File: config.mk
export PLATFORM = asap7
export DESIGN_NAME = m_issue_ctrl_flat
export DESIGN_NICKNAME = d
export VERILOG_FILES = /design/src/rtl/m_pkg.sv /design/src/rtl/m_issue_ctrl_if.sv /design/src/rtl/m_result_fixup.sv /design/src/rtl/m_issue_ctrl.sv /design/src/flat_wrapper.sv
export SDC_FILE = /design/constraint.sdc
export NUM_CORES = 1
export LEC_CHECK = 0
export ABC_AREA = 1
export BUFFER_PORTS_ARGS = -buffer_cell BUFx2_ASAP7_75t_R
export CORE_ASPECT_RATIO = 0.8
export CORE_MARGIN = 1
export CORE_UTILIZATION = 35
export CORNER = TC
export DETAILED_ROUTE_END_ITERATION = 16
export PLACE_DENSITY = 0.6
export SYNTH_ARGS = -nofsm -noshare
export SYNTH_HDL_FRONTEND = slang
export SYNTH_SLANG_ARGS = --single-unit
export TNS_END_PERCENT = 1
File: constraint.sdc
# times in ps, capacitances in fF
create_clock -name clk -period 275 [get_ports clk]
set_clock_uncertainty 10 [all_clocks]
set_input_delay 27.5 -clock clk [delete_from_list [all_inputs] [get_ports clk]]
set_output_delay 27.5 -clock clk [all_outputs]
set_load 1 [all_outputs]
File: src/rtl/m_pkg.sv
// -----------------------------------------------------------------------------
// m_pkg
//   Shared definitions for the M-extension datapath: operand widths, funct3
//   opcodes, issue FSM state encoding and the divide corner-case constants.
//   Imported by the issue sequencer, the result fixup mux, the M unit and
//   decode.
// -----------------------------------------------------------------------------
package m_pkg;

    localparam int XLEN = 32;
    localparam int RA_W = 5;

    // funct3 encodings of the M extension
    localparam logic [2:0] F3_MUL    = 3'b000;
    localparam logic [2:0] F3_MULH   = 3'b001;
    localparam logic [2:0] F3_MULHSU = 3'b010;
    localparam logic [2:0] F3_MULHU  = 3'b011;
    localparam logic [2:0] F3_DIV    = 3'b100;
    localparam logic [2:0] F3_DIVU   = 3'b101;
    localparam logic [2:0] F3_REM    = 3'b110;
    localparam logic [2:0] F3_REMU   = 3'b111;

    localparam logic [XLEN-1:0] INT_MIN  = {1'b1, {(XLEN-1){1'b0}}};
    localparam logic [XLEN-1:0] ALL_ONES = '1;

    typedef enum logic [1:0] {
        ST_IDLE = 2'd0,
        ST_BUSY = 2'd1,
        ST_DONE = 2'd2
    } state_e;

    // funct3[2] separates divide/remainder from the multiply family
    function automatic logic is_div_op(input logic [2:0] f3);
        return f3[2];
    endfunction

endpackage

File: src/rtl/m_issue_ctrl_if.sv
// -----------------------------------------------------------------------------
// m_issue_ctrl_if
//   Request channel from execute into the M-op issue sequencer.
//   req_valid / req_ready : valid/ready handshake, op accepted when both high
//   req_op                : funct3 of the M-op
//   req_a / req_b         : rs1 / rs2 values
//   req_rd                : destination register
//   master = execute side, slave = issue sequencer side.
// -----------------------------------------------------------------------------
interface m_issue_ctrl_if;
    import m_pkg::*;

    logic            req_valid;
    logic            req_ready;
    logic [2:0]      req_op;
    logic [XLEN-1:0] req_a;
    logic [XLEN-1:0] req_b;
    logic [RA_W-1:0] req_rd;

    modport master (
        output req_valid, req_op, req_a, req_b, req_rd,
        input  req_ready
    );

    modport slave (
        input  req_valid, req_op, req_a, req_b, req_rd,
        output req_ready
    );

endinterface

File: src/rtl/m_result_fixup.sv
// -----------------------------------------------------------------------------
// m_result_fixup
//   Combinational mux applying the RISC-V divide corner cases to the raw
//   M unit result. Multiply ops pass through unchanged.
//   i_op     : funct3 of the op
//   i_a/i_b  : operands the op was launched with
//   i_m_c    : raw M unit result
//   o_result : architecturally correct result
// -----------------------------------------------------------------------------
module m_result_fixup
    import m_pkg::*;
(
    input  logic [2:0]      i_op,
    input  logic [XLEN-1:0] i_a,
    input  logic [XLEN-1:0] i_b,
    input  logic [XLEN-1:0] i_m_c,
    output logic [XLEN-1:0] o_result
);

    logic w_b_zero;
    logic w_ovf;

    assign w_b_zero = (i_b == '0);
    assign w_ovf    = (i_a == INT_MIN) && (i_b == ALL_ONES);

    always_comb begin
        // NOTE: default first so every path assigns o_result; no latch is inferred.
        o_result = i_m_c;
        unique case (i_op)
            F3_DIV: begin
                if (w_b_zero)   o_result = ALL_ONES;
                else if (w_ovf) o_result = INT_MIN;
            end
            F3_DIVU: begin
                if (w_b_zero)   o_result = ALL_ONES;
            end
            F3_REM: begin
                if (w_b_zero)   o_result = i_a;
                else if (w_ovf) o_result = '0;
            end
            F3_REMU: begin
                if (w_b_zero)   o_result = i_a;
            end
            default: ;  // multiply family: raw product
        endcase
    end

endmodule

File: src/rtl/m_issue_ctrl.sv
// -----------------------------------------------------------------------------
// m_issue_ctrl
//   Issue/writeback sequencer in front of the M-extension arithmetic unit.
//   Accepts one op, holds its operands for the unit latency while stalling
//   the core, applies divide corner cases and emits a one-cycle writeback.
//   clk, rst_n   : clock, asynchronous active-low reset
//   i_flush      : kills the in-flight op / blocks accept
//   req          : request channel (slave side)
//   o_m_en       : launch strobe, first BUSY cycle only
//   o_m_op/a/b   : latched op and operands to the M unit
//   i_m_c        : M unit result
//   o_stall      : freeze upstream pipeline
//   o_busy       : sequencer not idle
//   o_wb_valid   : one-cycle writeback strobe (suppressed for x0)
//   o_wb_rd/data : writeback destination and value
// -----------------------------------------------------------------------------
module m_issue_ctrl
    import m_pkg::*;
#(
    parameter int MUL_LAT = 2,
    parameter int DIV_LAT = 2
) (
    input  logic             clk,
    input  logic             rst_n,
    input  logic             i_flush,
    m_issue_ctrl_if.slave    req,
    output logic             o_m_en,
    output logic [2:0]       o_m_op,
    output logic [XLEN-1:0]  o_m_a,
    output logic [XLEN-1:0]  o_m_b,
    input  logic [XLEN-1:0]  i_m_c,
    output logic             o_stall,
    output logic             o_busy,
    output logic             o_wb_valid,
    output logic [RA_W-1:0]  o_wb_rd,
    output logic [XLEN-1:0]  o_wb_data
);

    localparam int MAX_LAT = (MUL_LAT > DIV_LAT) ? MUL_LAT : DIV_LAT;
    localparam int CNT_W   = (MAX_LAT > 1) ? $clog2(MAX_LAT) : 1;

    state_e          r_state;
    state_e          w_state_nxt;
    logic [CNT_W-1:0] r_cnt;
    logic [CNT_W-1:0] r_last;     // LAT-1 of the op in flight
    logic [2:0]      r_op;
    logic [XLEN-1:0] r_a;
    logic [XLEN-1:0] r_b;
    logic [RA_W-1:0] r_rd;
    logic [RA_W-1:0] r_wb_rd;
    logic [XLEN-1:0] r_wb_data;

    logic            w_accept;
    logic            w_last_busy;
    logic [XLEN-1:0] w_fixed;

    assign w_accept    = req.req_valid & req.req_ready;
    assign w_last_busy = (r_state == ST_BUSY) && (r_cnt == r_last);

    // Fixup works on the latched operands, never on the live request.
    m_result_fixup u_fixup (
        .i_op     (r_op),
        .i_a      (r_a),
        .i_b      (r_b),
        .i_m_c    (i_m_c),
        .o_result (w_fixed)
    );

    always_ff @(posedge clk or negedge rst_n) begin
        if (!rst_n) begin
            r_state <= ST_IDLE;
        end else begin
            // NOTE: non-blocking assignments for all state so every register samples pre-edge values.
            r_state <= w_state_nxt;
        end
    end

    always_comb begin
        w_state_nxt    = r_state;
        req.req_ready  = (r_state == ST_IDLE) & ~i_flush;
        o_m_en         = (r_state == ST_BUSY) && (r_cnt == '0);
        o_stall        = ((r_state == ST_IDLE) & req.req_valid) | (r_state == ST_BUSY);
        o_busy         = (r_state != ST_IDLE);
        o_wb_valid     = (r_state == ST_DONE) & ~i_flush & (r_wb_rd != '0);

        unique case (r_state)
            ST_IDLE: if (w_accept)    w_state_nxt = ST_BUSY;
            ST_BUSY: if (w_last_busy) w_state_nxt = ST_DONE;
            ST_DONE:                  w_state_nxt = ST_IDLE;
            default:                  w_state_nxt = ST_IDLE;
        endcase

        if (i_flush) w_state_nxt = ST_IDLE;
    end

    always_ff @(posedge clk or negedge rst_n) begin
        if (!rst_n) begin
            // NOTE: every datapath register is reset so the M unit and writeback ports read 0 after reset.
            r_cnt     <= '0;
            r_last    <= '0;
            r_op      <= '0;
            r_a       <= '0;
            r_b       <= '0;
            r_rd      <= '0;
            r_wb_rd   <= '0;
            r_wb_data <= '0;
        end else begin
            if (w_accept) begin
                r_cnt  <= '0;
                r_last <= is_div_op(req.req_op) ? CNT_W'(DIV_LAT - 1) : CNT_W'(MUL_LAT - 1);
                r_op   <= req.req_op;
                r_a    <= req.req_a;
                r_b    <= req.req_b;
                r_rd   <= req.req_rd;
            end else if (r_state == ST_BUSY) begin
                r_cnt  <= r_cnt + 1'b1;
            end

            if (w_last_busy && !i_flush) begin
                r_wb_rd   <= r_rd;
                r_wb_data <= w_fixed;
            end
        end
    end

    assign o_m_op    = r_op;
    assign o_m_a     = r_a;
    assign o_m_b     = r_b;
    assign o_wb_rd   = r_wb_rd;
    assign o_wb_data = r_wb_data;

endmodule
File: src/flat_wrapper.sv
// flat-port wrapper written by rule: the top's interface ports become plain ports
module m_issue_ctrl_flat import m_pkg::*;
#(
    parameter int MUL_LAT = 2,
    parameter int DIV_LAT = 2
)
  (clk, rst_n, i_flush, o_m_en, o_m_op, o_m_a, o_m_b, i_m_c, o_stall, o_busy, o_wb_valid, o_wb_rd, o_wb_data, req_req_valid, req_req_op, req_req_a, req_req_b, req_req_rd, req_req_ready);
  m_issue_ctrl_if req_i ();
  input  logic clk;
  input  logic rst_n;
  input  logic i_flush;
  output logic o_m_en;
  output logic [2:0] o_m_op;
  output logic [XLEN-1:0] o_m_a;
  output logic [XLEN-1:0] o_m_b;
  input  logic [XLEN-1:0] i_m_c;
  output logic o_stall;
  output logic o_busy;
  output logic o_wb_valid;
  output logic [RA_W-1:0] o_wb_rd;
  output logic [XLEN-1:0] o_wb_data;
  input wire logic [$bits(req_i.req_valid)-1:0] req_req_valid;
  input wire logic [$bits(req_i.req_op)-1:0] req_req_op;
  input wire logic [$bits(req_i.req_a)-1:0] req_req_a;
  input wire logic [$bits(req_i.req_b)-1:0] req_req_b;
  input wire logic [$bits(req_i.req_rd)-1:0] req_req_rd;
  output wire logic [$bits(req_i.req_ready)-1:0] req_req_ready;
  assign req_i.req_valid = req_req_valid;
  assign req_i.req_op = req_req_op;
  assign req_i.req_a = req_req_a;
  assign req_i.req_b = req_req_b;
  assign req_i.req_rd = req_req_rd;
  assign req_req_ready = req_i.req_ready;
  m_issue_ctrl #(.MUL_LAT(MUL_LAT), .DIV_LAT(DIV_LAT)) u_core (.clk(clk), .rst_n(rst_n), .i_flush(i_flush), .req(req_i), .o_m_en(o_m_en), .o_m_op(o_m_op), .o_m_a(o_m_a), .o_m_b(o_m_b), .i_m_c(i_m_c), .o_stall(o_stall), .o_busy(o_busy), .o_wb_valid(o_wb_valid), .o_wb_rd(o_wb_rd), .o_wb_data(o_wb_data));
endmodule
After elaboration in Yosys (flattened, before gate mapping) --
Cells that the tools add are included.
Storage, ports and cells: flip-flop bits (word level) 113, output and inout port bits 109, logic and storage cells 53, input bits 108
Operators by class: bitwise logic cells 8, reduce and logical (&&, ||, !) cells 11, $add $sub $neg 1, eq/ne operators 11, muxes and demuxes 13
Operators with widths (number):
- two-way mux 32 bit | 6
- one-hot mux 32 bit (4 select lines) | 1
- == test 32 bit, second input constant | 2
- logical NOT 32 bit | 1
- == test 3 bit, second input constant | 4
- two-way mux 2 bit | 3
- != test 3 x 2 -> 1 bit, second input constant | 2
- AND 1 bit | 5
- nonzero test 5 bit | 1
- logical AND 1 bit | 4
- one-hot mux 2 bit (2 select lines) | 1
- nonzero test 2 bit | 2
- == test 2 x 1 -> 1 bit, second input constant | 1
- == test 2 bit, second input constant | 1
- logical NOT 2 bit | 1
- two-way mux 1 bit | 2
- inverter 1 bit | 2
- AND reduction 2 bit | 1
- adder 1 bit, second input constant | 1
- == test 1 bit | 1
- logical NOT 1 bit | 1
- OR 1 bit | 1

Logic depth before layout (Yosys ltp) --
Gate-level depths: netlist of the first run.
depth after elaboration 6, gate-level depth with buffers 11, gate-level depth less buffers 10

Cells and area by module --
From an unflattened synthesis of the first run, not the netlist that was laid out.
Unflattened totals: cell total of the unflattened synthesis 840, area, all modules 115.678 um2
By module, submodules not included:
- m_issue_ctrl | area each 85.672 um2, sequential area each 42.836 um2, times used 1, cells an instance 535
- m_result_fixup | area each 30.006 um2, sequential area each 0.000 um2, times used 1, cells an instance 305

Worst setup path before layout of the first run --
Ideal clock, no wire load.
path kind reg2reg, start reg u_core.r_b[0], in the netlist u_core.o_m_b[0], end reg u_core.r_wb_data[30], in the netlist u_core.o_wb_data[30], buffers on the path 1, arrival 253.8 ps, clock period less this slack 286.7 ps, required time 242.2 ps, cell stages (with the launch flop) 12, slack -11.7 ps, library setup time 22.8 ps, path through DFFASRHQNx1 -> INVx4 -> NAND2x2 -> NOR2x1 -> NAND2x1 -> NOR2x1 -> NAND2x2 -> NOR2x1 -> OAI21x1 -> BUFx6f -> AOI21x1 -> OAI21x1
Between the ends: word-level cells in the longest chain between the ends 5, elaborated cells on any way between the ends 10, those cells by class 1 x eq/ne; 7 x mux; 2 x reduce/logical
Ends and longest elaborated chain:
- start, declared | line m_issue_ctrl.sv:48 | logic [XLEN-1:0] r_b;
- start signal, assigned | line m_issue_ctrl.sv:113 | r_b <= req.req_b;
- == test 32 bit | line m_result_fixup.sv:24 | assign w_ovf = (i_a == INT_MIN) && (i_b == ALL_ONES);
- logical AND 1 bit | line m_result_fixup.sv:24
- two-way mux 32 bit (on tied branches) | line m_result_fixup.sv:39, m_result_fixup.sv:32
- two-way mux 32 bit (on tied branches) | line m_result_fixup.sv:38, m_result_fixup.sv:31
- one-hot mux 32 bit (4 select lines) * | line m_result_fixup.sv:29 | unique case (i_op)
- end signal, assigned | line m_issue_ctrl.sv:121 | r_wb_data <= w_fixed;
- end, declared | line m_issue_ctrl.sv:51 | logic [XLEN-1:0] r_wb_data;
Mark *: on every way between the ends. The rest lies on a longest branch, timed or not. A chain may end at the register's enable or synchronous reset.

Worst setup path in the final report of the first run --
start reg u_core.r_b[2], in the netlist u_core.o_m_b[2], end reg u_core.r_wb_data[20], in the netlist u_core.o_wb_data[20]
Same word-level chain as after synthesis.

==> results.ini, run 1 <==
[drt]
wl_per_cell_um=1.74
dr_total_vias=9048
totalWireLength_mm=2.72
route.detailed.drc=0
initialDrtViolationCount=159
ant_nets=0
drtPass1Iterations=6
viasPerCell=5.79

[logic_synthesis]
synth-seq-cells=113
yosys-top-cells-area=DFFASRHQNx1 (44%), NAND2x1 (11%), AO21x1 (10%)
seq_area_frac_synth=0.445
yosys.area.top_type_share=0.445
synth.cell_area_um2=96.3
syn_avg_cell_area_um2=0.126
syn-instance-count=762
yosysWarnings=1
synth_top_cell_by_area=DFFASRHQNx1
ys_types=28

[global_route]
track_usage=0.0953
grt_max_degree=49
grt_pass1_wl_mm=4.18
first_global_vias=8430
gr-total-overflow=0

[sta]
final-hold-violation-count=0
maxSlewViolCount=0
setup_viol=35
final.min_clock_period_ps=304
layout_setup_ws_ps=-29.2
period_share=1.11
grt_setup_unrepaired=true
tns_ps=-844
max_freq_ghz=3.29
hold_slack_ps=3.11
relSlewSlack=0.523
worst_pin_slew_ps=153

[cts]
clockBufferDepth=2
cts_tree=done
cts_root_buffer=BUFx4
path_clk_slew_ps=14
cts_buffers=17
clock-sinks=113
h-tree-depth=4
clock_latency_ps=84

[final_layout]
diodes=0
fin_cells=1562
final_core_utilization=0.563
drive_gt1_frac=0.447
fillers=1459
regArea_um2=42.8
multi_input_area_um2=42.6
layout.nets=1552
layout_common_cells=BUFx2 (487), INVx1 (144), NAND2x1 (121), DFFASRHQNx1 (113), TIEHIx1 (113)
area_delta_synth_final_pct=57.6
final_common_cell=BUFx2

[floorplan]
std_cell_rows=54
initial_core_util=0.358
design.core.area_um2=269
dieArea_um2=346
top_level_ports=217
die_x_um=20.5
die_y_um=16.8

[power_and_ir_drop]
combPwrFrac=0.467
seq_power_share=0.315
power_mw=2.55
cellPowerDensity_mw_per_mm2=16800
pwr-share-clk=0.218
p_sw_mw=0.907
switching_share=0.356
p_int_mw=1.64
leakagePower_nw=116
ir_worst_vdd_v=0.00513

[critical_path]
cp_data_arrival_time_ps=356
required_ps=327
crit_path_start_kind=flip-flop
crit_path_end_kind=flip-flop
critPathMaxFanout=8
crit_type=reg -> reg

[min_path]
hold_path_class=in -> reg

[place]
placed_cells=1235
portBuffers=216
place.gp.congestion=0.550
place_hpwl_mm=1.89

[run]
maxCapViolations=0

[run_status]
status=complete, but fails checks
violations=negative setup slack

## layout make-up
cell class | instances | area share
Timing Repair Buffer | 594 | 0.306
Sequential cell | 113 | 0.282
Multi-Input combinational cell | 454 | 0.281
Inverter | 151 | 0.0445
Tie cell | 113 | 0.0326
Clock buffer | 26 | 0.0316
Tap cell | 108 | 0.0208
Clock inverter | 3 | 0.00154
## layer usage
layer	up-vias	share of wire	global-route usage	routed length (µm)
M7	-	0	0	0
M6	0	0	0	0
M5	2	0.045	0.0294	123
M4	123	0.11	0.0369	298
M3	600	0.45	0.178	1230
M2	4714	0.39	0.224	1070
M1	3609	-	-	-
## power by group through the flow
stage	clock, mW	combinational, mW	sequential [mW]
finish	0.555	1.19	0.802
detailed placement	0	1.05	0.821
global placement	0	1.05	0.817
global route	0.579	1.26	0.813
floorplan	0	0.656	0.829
CTS	0.560	1.19	0.803
## worst paths after layout
kind / from / end / slack [ps] / depth (start not counted)
min: i_m_c[25] / u_core.o_wb_data[25] / 3 / 6
max reg2reg: u_core.o_m_b[2] / u_core.o_wb_data[20] / -29 / 11
min in group asynchronous: rst_n / u_core.o_m_b[20] / 11 / 5
max: u_core.o_m_b[2] / u_core.o_wb_data[20] / -29 / 11
min reg2reg: u_core.r_last / u_core.r_last / 50 / 1
max in group asynchronous: rst_n / u_core.o_wb_rd[3] / 170 / 5
## flip-flops by register name, summed over array words and instances (netlist names)
name	flops
u_core.o_wb_rd	5
u_core.o_m_op	3
u_core.o_m_b	32
u_core.r_last	1
u_core.o_wb_data	32
u_core.o_m_a	32
u_core.r_rd	5
u_core.r_state	2
u_core.r_cnt	1
## logic make-up after synthesis
logic type / count (synthesis) / share of synthesized area
and+or+nand+nor: 273 / 0.255
buffers and inverters: 194 / 0.114
AOI/OAI and AO/OA: 180 / 0.184
DFF: 113 / 0.445
xor gates and xnor gates: 1 / 0.00167
other: 1 / 0.000454
## cell usage after synthesis
library cell,number
NAND3x1,2
NOR2x2,2
TIEHIx1,1
BUFx10,1
OAI21x1,34
NAND2x2,5
BUFx4f,1
OA21x2,2
AND5x1,1
BUFx3,6
NOR3x1,1
BUFx16f,1
INVx2,6
INVx4,1
AND2x2,6
AOI21x1,33
XOR2x2,1
NAND2x1,122
NOR2x1,62
OR3x1,4
INVx1,144
BUFx8,2
BUFx2,27
DFFASRHQNx1,113
AO21x1,111
BUFx6f,5
AND4x1,1
AND3x1,67
## stage by stage
step	area, µm²	setup slack (ps)
2_1_floorplan	101	-10.3
3_3_place_gp	124	-24.6
3_5_place_dp	124	-30.0
4_1_cts	150	-28.6
5_1_grt	152	-44.3
6_report	152	-29.2
## critical path: stages (launching register included)
cell and delay (ps):
DFFASRHQNx1 69, NOR2x1 20, INVx1 13, NOR2x1 13, NAND2x1 13, NOR2x1 16
NAND2x2 14, NOR2x1 13, OAI21x1 33, BUFx6f 32, AOI21x1 14, OAI21x1 15
## what timing repair did
item	in CTS	in global routing
endpoints found under the setup margin	34	58
setup buffers	24	0
resized for setup	16	1
gates cloned	2	0
hold buffers	245	27
pin swaps	18	3
endpoints found under the hold margin	137	27
(Power assumes the default switching activity.)
==> run 2, diff against run 1 <==
PLACE_DENSITY = 0.58   (was 0.6)
SYNTH_HIERARCHICAL = 1   (was unset)
SYNTH_MINIMUM_KEEP_SIZE = 0   (was unset)
==> run 2 against run 1 <==
Net effect: the run still ends with negative setup slack unresolved; global-route usage is 0.67 points lower; critical path depth is 1 higher; register-to-register slack worse by 26 ps; hold slack better by 0.81 ps; sequential share of layout area is 3.9 points lower; sequential power is 2% lower; fmax is 7.8% lower; cell count is 10% higher; total power is 11% higher; critical endpoint is now u_core/o_wb_data[14]; largest power group unchanged.
==> results.ini, run 2 <==
[run_status]
status=complete, but fails checks
violations=negative setup slack

[final_layout]
layout_common_cells=BUFx2 (511), NAND2x1 (157), BUFx3 (139), INVx1 (120)
final_common_cell=BUFx2
layout.nets=1702
fillers=1734
fin_area_um2=176
area_delta_synth_final_pct=52.1
drive_gt1_frac=0.492
final_core_utilization=0.546
fin_cells=1725
diodes=0

[cts]
cts_tree=done
clock-sinks=113
clockBufferDepth=2
clock_latency_ps=84
path_clk_slew_ps=15
cts_buffers=17
h-tree-depth=4
cts_root_buffer=BUFx4

[power_and_ir_drop]
p_sw_mw=1.10
switching_share=0.389
cellPowerDensity_mw_per_mm2=16100
power_mw=2.83
seq_power_share=0.277
leakagePower_nw=139
p_int_mw=1.73
ir_worst_vdd_v=0.00471
pwr-share-clk=0.212
combPwrFrac=0.511

[logic_synthesis]
synth_most_common_cell=NAND2x1
async_flop_share=1.00
yosysWarnings=34
ys_types=26
synth_top_cell_by_area=DFFASRHQNx1
seq_area_frac_synth=0.370
syn-instance-count=840
synth-main-ff-cell=DFFASRHQNx1
syn_avg_cell_area_um2=0.138
synthTopCellsByCount=NAND2x1 (158), INVx1 (154), DFFASRHQNx1 (113)
yosys-top-cells-area=DFFASRHQNx1 (37%), NAND2x1 (12%), OAI21x1 (11%)
synth.cell_area_um2=116
synth-seq-cells=113
yosys.area.top_type_share=0.370

[sta]
hold_slack_ps=3.92
period_share=1.20
tns_ps=-1657
grt_setup_unrepaired=true
worst_pin_slew_ps=134
final-hold-violation-count=0
setup_viol=36
max_freq_ghz=3.03
maxSlewViolCount=0
relSlewSlack=0.581
layout_setup_ws_ps=-54.9
final.min_clock_period_ps=330

[floorplan]
std_cell_rows=59
design.core.area_um2=323
dieArea_um2=408
die_y_um=18.3
top_level_ports=217
die_x_um=22.3
initial_core_util=0.359

[critical_path]
cp_data_arrival_time_ps=396
required_ps=341
crit_path_end_kind=flip-flop
crit_path_start_kind=flip-flop
ff2ff_setup_slack_ps=-55
crit_type=reg -> reg
critPathMaxFanout=15

[drt]
route.detailed.drc=0
wl_per_cell_um=1.71
initialDrtViolationCount=93
drtPass1Iterations=4
viasPerCell=5.61
totalWireLength_mm=2.95
ant_nets=0
dr_total_vias=9675

[global_route]
grt_pass1_wl_mm=4.67
track_usage=0.0886
gr-total-overflow=0
grt_max_degree=39
first_global_vias=9410

[place]
dpl-instance-area_um2=148
placed_cells=1393
dp_slack_ps=-50.1
place_hpwl_mm=2.18
portBuffers=216
place.gp.congestion=0.558

[min_path]
hold_path_class=in -> reg

[run]
maxCapViolations=0

==> run 2: cell type report <==
cell class	instances	area, µm²	share of cell area
Clock buffer	27	5.10	0.0290
Clock inverter	5	0.437	0.00249
Inverter	157	7.42	0.0422
Multi-Input combinational cell	515	58.0	0.329
Sequential cell	113	42.8	0.243
Tap cell	118	3.44	0.0196
Tie cell	113	4.94	0.0281
Timing Repair Buffer	677	53.8	0.306
==> run 2: power by group through the flow <==
stage | clock (mW) | sequential, mW | combinational, mW
after detailed placement | 0 | 0.791 | 1.36
final | 0.600 | 0.782 | 1.44
after global placement | 0 | 0.788 | 1.36
after CTS | 0.610 | 0.783 | 1.45
after global routing | 0.623 | 0.792 | 1.52
after floorplan | 0 | 0.798 | 0.831
==> run 2: repair_timing <==
action | CTS | global route
hold endpoints to repair | 133 | 10
resized for setup | 9 | 4
setup buffers | 0 | 1
pin swaps | 4 | 2
setup endpoints to repair | 36 | 38
hold buffers | 287 | 12
==> run 2: worst max-delay path, cell delays in order, from the launching register on <==
cell and delay (ps):
DFFASRHQNx1 66, INVx2 20, NOR2x1 18, NAND2x1 16, NOR2x1 19, NAND2x2 21, NOR2x2 19, BUFx6f 31
BUFx6f 30, AOI21x1 17, AOI21x1 15, NAND3x1 21, NAND2x1 11
==> run 2: cells by family (layout without fill, tap and decap cells) <==
family          after synthesis  in the layout  share of synthesized area
other cells                   1            113                   0.000378
simple gates                331            331                      0.315
compound gates              182            182                      0.183
xor+xnor                      2              2                    0.00277
buf+inv                     211            866                      0.129
flops                       113            113                      0.370
==> run 2: final timing paths <==
path                                 start                   end  cells past startpoint
setup / recovery           u_core/o_m_b[7]  u_core/o_wb_data[14]                     12
hold / removal               req_req_b[17]      u_core/o_m_b[17]                      6
setup reg to reg           u_core/o_m_b[7]  u_core/o_wb_data[14]                     12
hold reg to reg             u_core/r_rd[1]        u_core/r_rd[1]                      1
max in group asynchronous            rst_n  u_core/o_wb_data[24]                      5
min in group asynchronous            rst_n  u_core/o_wb_data[15]                      5
==> run 2: routing by layer <==
layer | wire, µm | global-route usage
M2 | 1190 | 0.203
M3 | 1390 | 0.170
M5 | 120 | 0.0277
M4 | 250 | 0.0340
M7 | 0 | 0
M6 | 0 | 0
==> run 3, diff against run 2 <==
clock period = 270 ps   (was 275 ps; I/O delays follow)
==> run 3 against run 2 <==
Net effect: the flow still finishes with violations (negative setup slack); via count up 0.53%; setup slack worse by 4.9 ps; cell count up 0.41%; highest routed layer unchanged.
==> results.ini, run 3 (synthesized netlist as in run 2, its figures left out) <==
[drt]
viasPerCell=5.62
initialDrtViolationCount=95
route.detailed.drc=0
totalWireLength_mm=2.93
dr_total_vias=9726
drtPass1Iterations=2
ant_nets=0
wl_per_cell_um=1.69

[floorplan]
dieArea_um2=408
die_y_um=18.3
top_level_ports=217
initial_core_util=0.359
die_x_um=22.3
design.core.area_um2=323
std_cell_rows=59

[final_layout]
fin_area_um2=177
layout_common_cells=BUFx2 (515), NAND2x1 (157), BUFx3 (139), INVx1 (122)
multi_input_area_um2=58.0
diodes=0
drive_gt1_frac=0.493
layout.nets=1712
final_core_utilization=0.550
final_common_cell=BUFx2
regArea_um2=42.8
area_delta_synth_final_pct=53.4
fillers=1667

[sta]
layout_setup_ws_ps=-59.8
grt_setup_unrepaired=true
maxSlewViolCount=0
tns_ps=-1789
worst_pin_slew_ps=132
setup_viol=36
final-hold-violation-count=0
final.min_clock_period_ps=330
period_share=1.22
relSlewSlack=0.588
max_freq_ghz=3.03

[critical_path]
cp_data_arrival_time_ps=395
cp_top_family=simple AND/OR/NAND/NOR gates
slowest_delay_ps=65
crit_type=reg -> reg
path_cells=INVx2 > NOR2x1 > NAND2x1 > NOR2x1 > NAND2x2 > NOR2x2 > BUFx12f > BUFx12f > AOI21x1 > AOI21x1 > NAND3x1 > NAND2x1
path_buf_inv=3
crit_path_end_kind=flip-flop
slowest_stage=DFFASRHQNx1
crit_path_start_kind=flip-flop
required_ps=336
critPathMaxFanout=15

[power_and_ir_drop]
ir_worst_vdd_v=0.00560
power_mw=2.86
p_int_mw=1.75
cellPowerDensity_mw_per_mm2=16100
leakagePower_nw=143
pwr-share-clk=0.201
seq_power_share=0.278
switching_share=0.389
p_sw_mw=1.11
combPwrFrac=0.521

[place]
place_hpwl_mm=2.20
dp_slack_ps=-54.7
portBuffers=216
dpl-instance-area_um2=149
place.gp.congestion=0.560

[global_route]
first_global_vias=9480
track_usage=0.0883
grt_max_degree=39
grt_pass1_wl_mm=4.68
gr-total-overflow=0

[cts]
cts_root_buffer=BUFx4
cts_buffers=17
clock-sinks=113
path_clk_slew_ps=14
clockBufferDepth=2
cts_tree=done
clock_latency_ps=84
h-tree-depth=4

[run]
maxCapViolations=0

[min_path]
hold_path_class=in -> reg

[run_status]
status=complete, but fails checks
violations=negative setup slack

==> run 3: metal layers <==
metal,wire length (µm),GRT usage,up-vias
M6,0,0,0
M1,-,-,3989
M5,120,0.0279,0
M4,254,0.0323,141
M3,1410,0.173,462
M2,1150,0.200,5134
M7,0,0,-
==> run 3: tightest hold or removal path, delay by kind of cell <==
kind	cells	cell delay (ps)
AOI/OAI and AO/OA	1	7
buffers and inverters	4	67
and+or+nand+nor	1	10
==> run 3: per-stage QoR <==
| step | hold WS [ps] | cells |
|---|---|---|
| 2_1_floorplan | -4.16 | 952 |
| 3_3_place_gp | 34.9 | 1399 |
| 3_5_place_dp | 34.9 | 1399 |
| 4_1_cts | -24.9 | 1717 |
| 5_1_grt | 0.0352 | 1732 |
| 6_report | 3.15 | 1732 |
==> run 3: final timing paths <==
path | end | from | slack, ps | cells past startpoint
min in group asynchronous | u_core/o_wb_data[12] | rst_n | 5 | 5
max | u_core/o_wb_data[15] | u_core/o_m_b[4] | -60 | 12
min reg2reg | u_core/r_rd[1] | u_core/r_rd[1] | 46 | 1
max in group asynchronous | u_core/o_wb_data[5] | rst_n | 181 | 5
max reg2reg | u_core/o_wb_data[15] | u_core/o_m_b[4] | -60 | 12
min | u_core/o_m_a[6] | req_req_a[6] | 3 | 6
==> run 3: layout make-up <==
class / instances / area share
multi-input cells: 515 / 0.327
repair buffers: 687 / 0.315
flip-flops and latches: 113 / 0.241
inverters: 157 / 0.0417
tie cells: 113 / 0.0279
clock buffers: 26 / 0.0272
well taps: 118 / 0.0194
clock inverters: 3 / 0.00123
==> run 3: repair_timing <==
action | in CTS | in global routing
pin swaps | 3 | 4
hold buffers | 288 | 14
gates resized for setup | 6 | 14
hold endpoints to repair | 155 | 13
setup endpoints to repair | 36 | 53
setup buffers | 1 | 1
==> run 3: power groups by stage <==
stage | clock network, mW | registers [mW] | logic [mW]
after floorplan | 0 | 0.813 | 0.846
after global placement | 0 | 0.803 | 1.40
after detailed placement | 0 | 0.806 | 1.40
after CTS | 0.583 | 0.797 | 1.49
after global routing | 0.598 | 0.806 | 1.57
final | 0.574 | 0.796 | 1.49
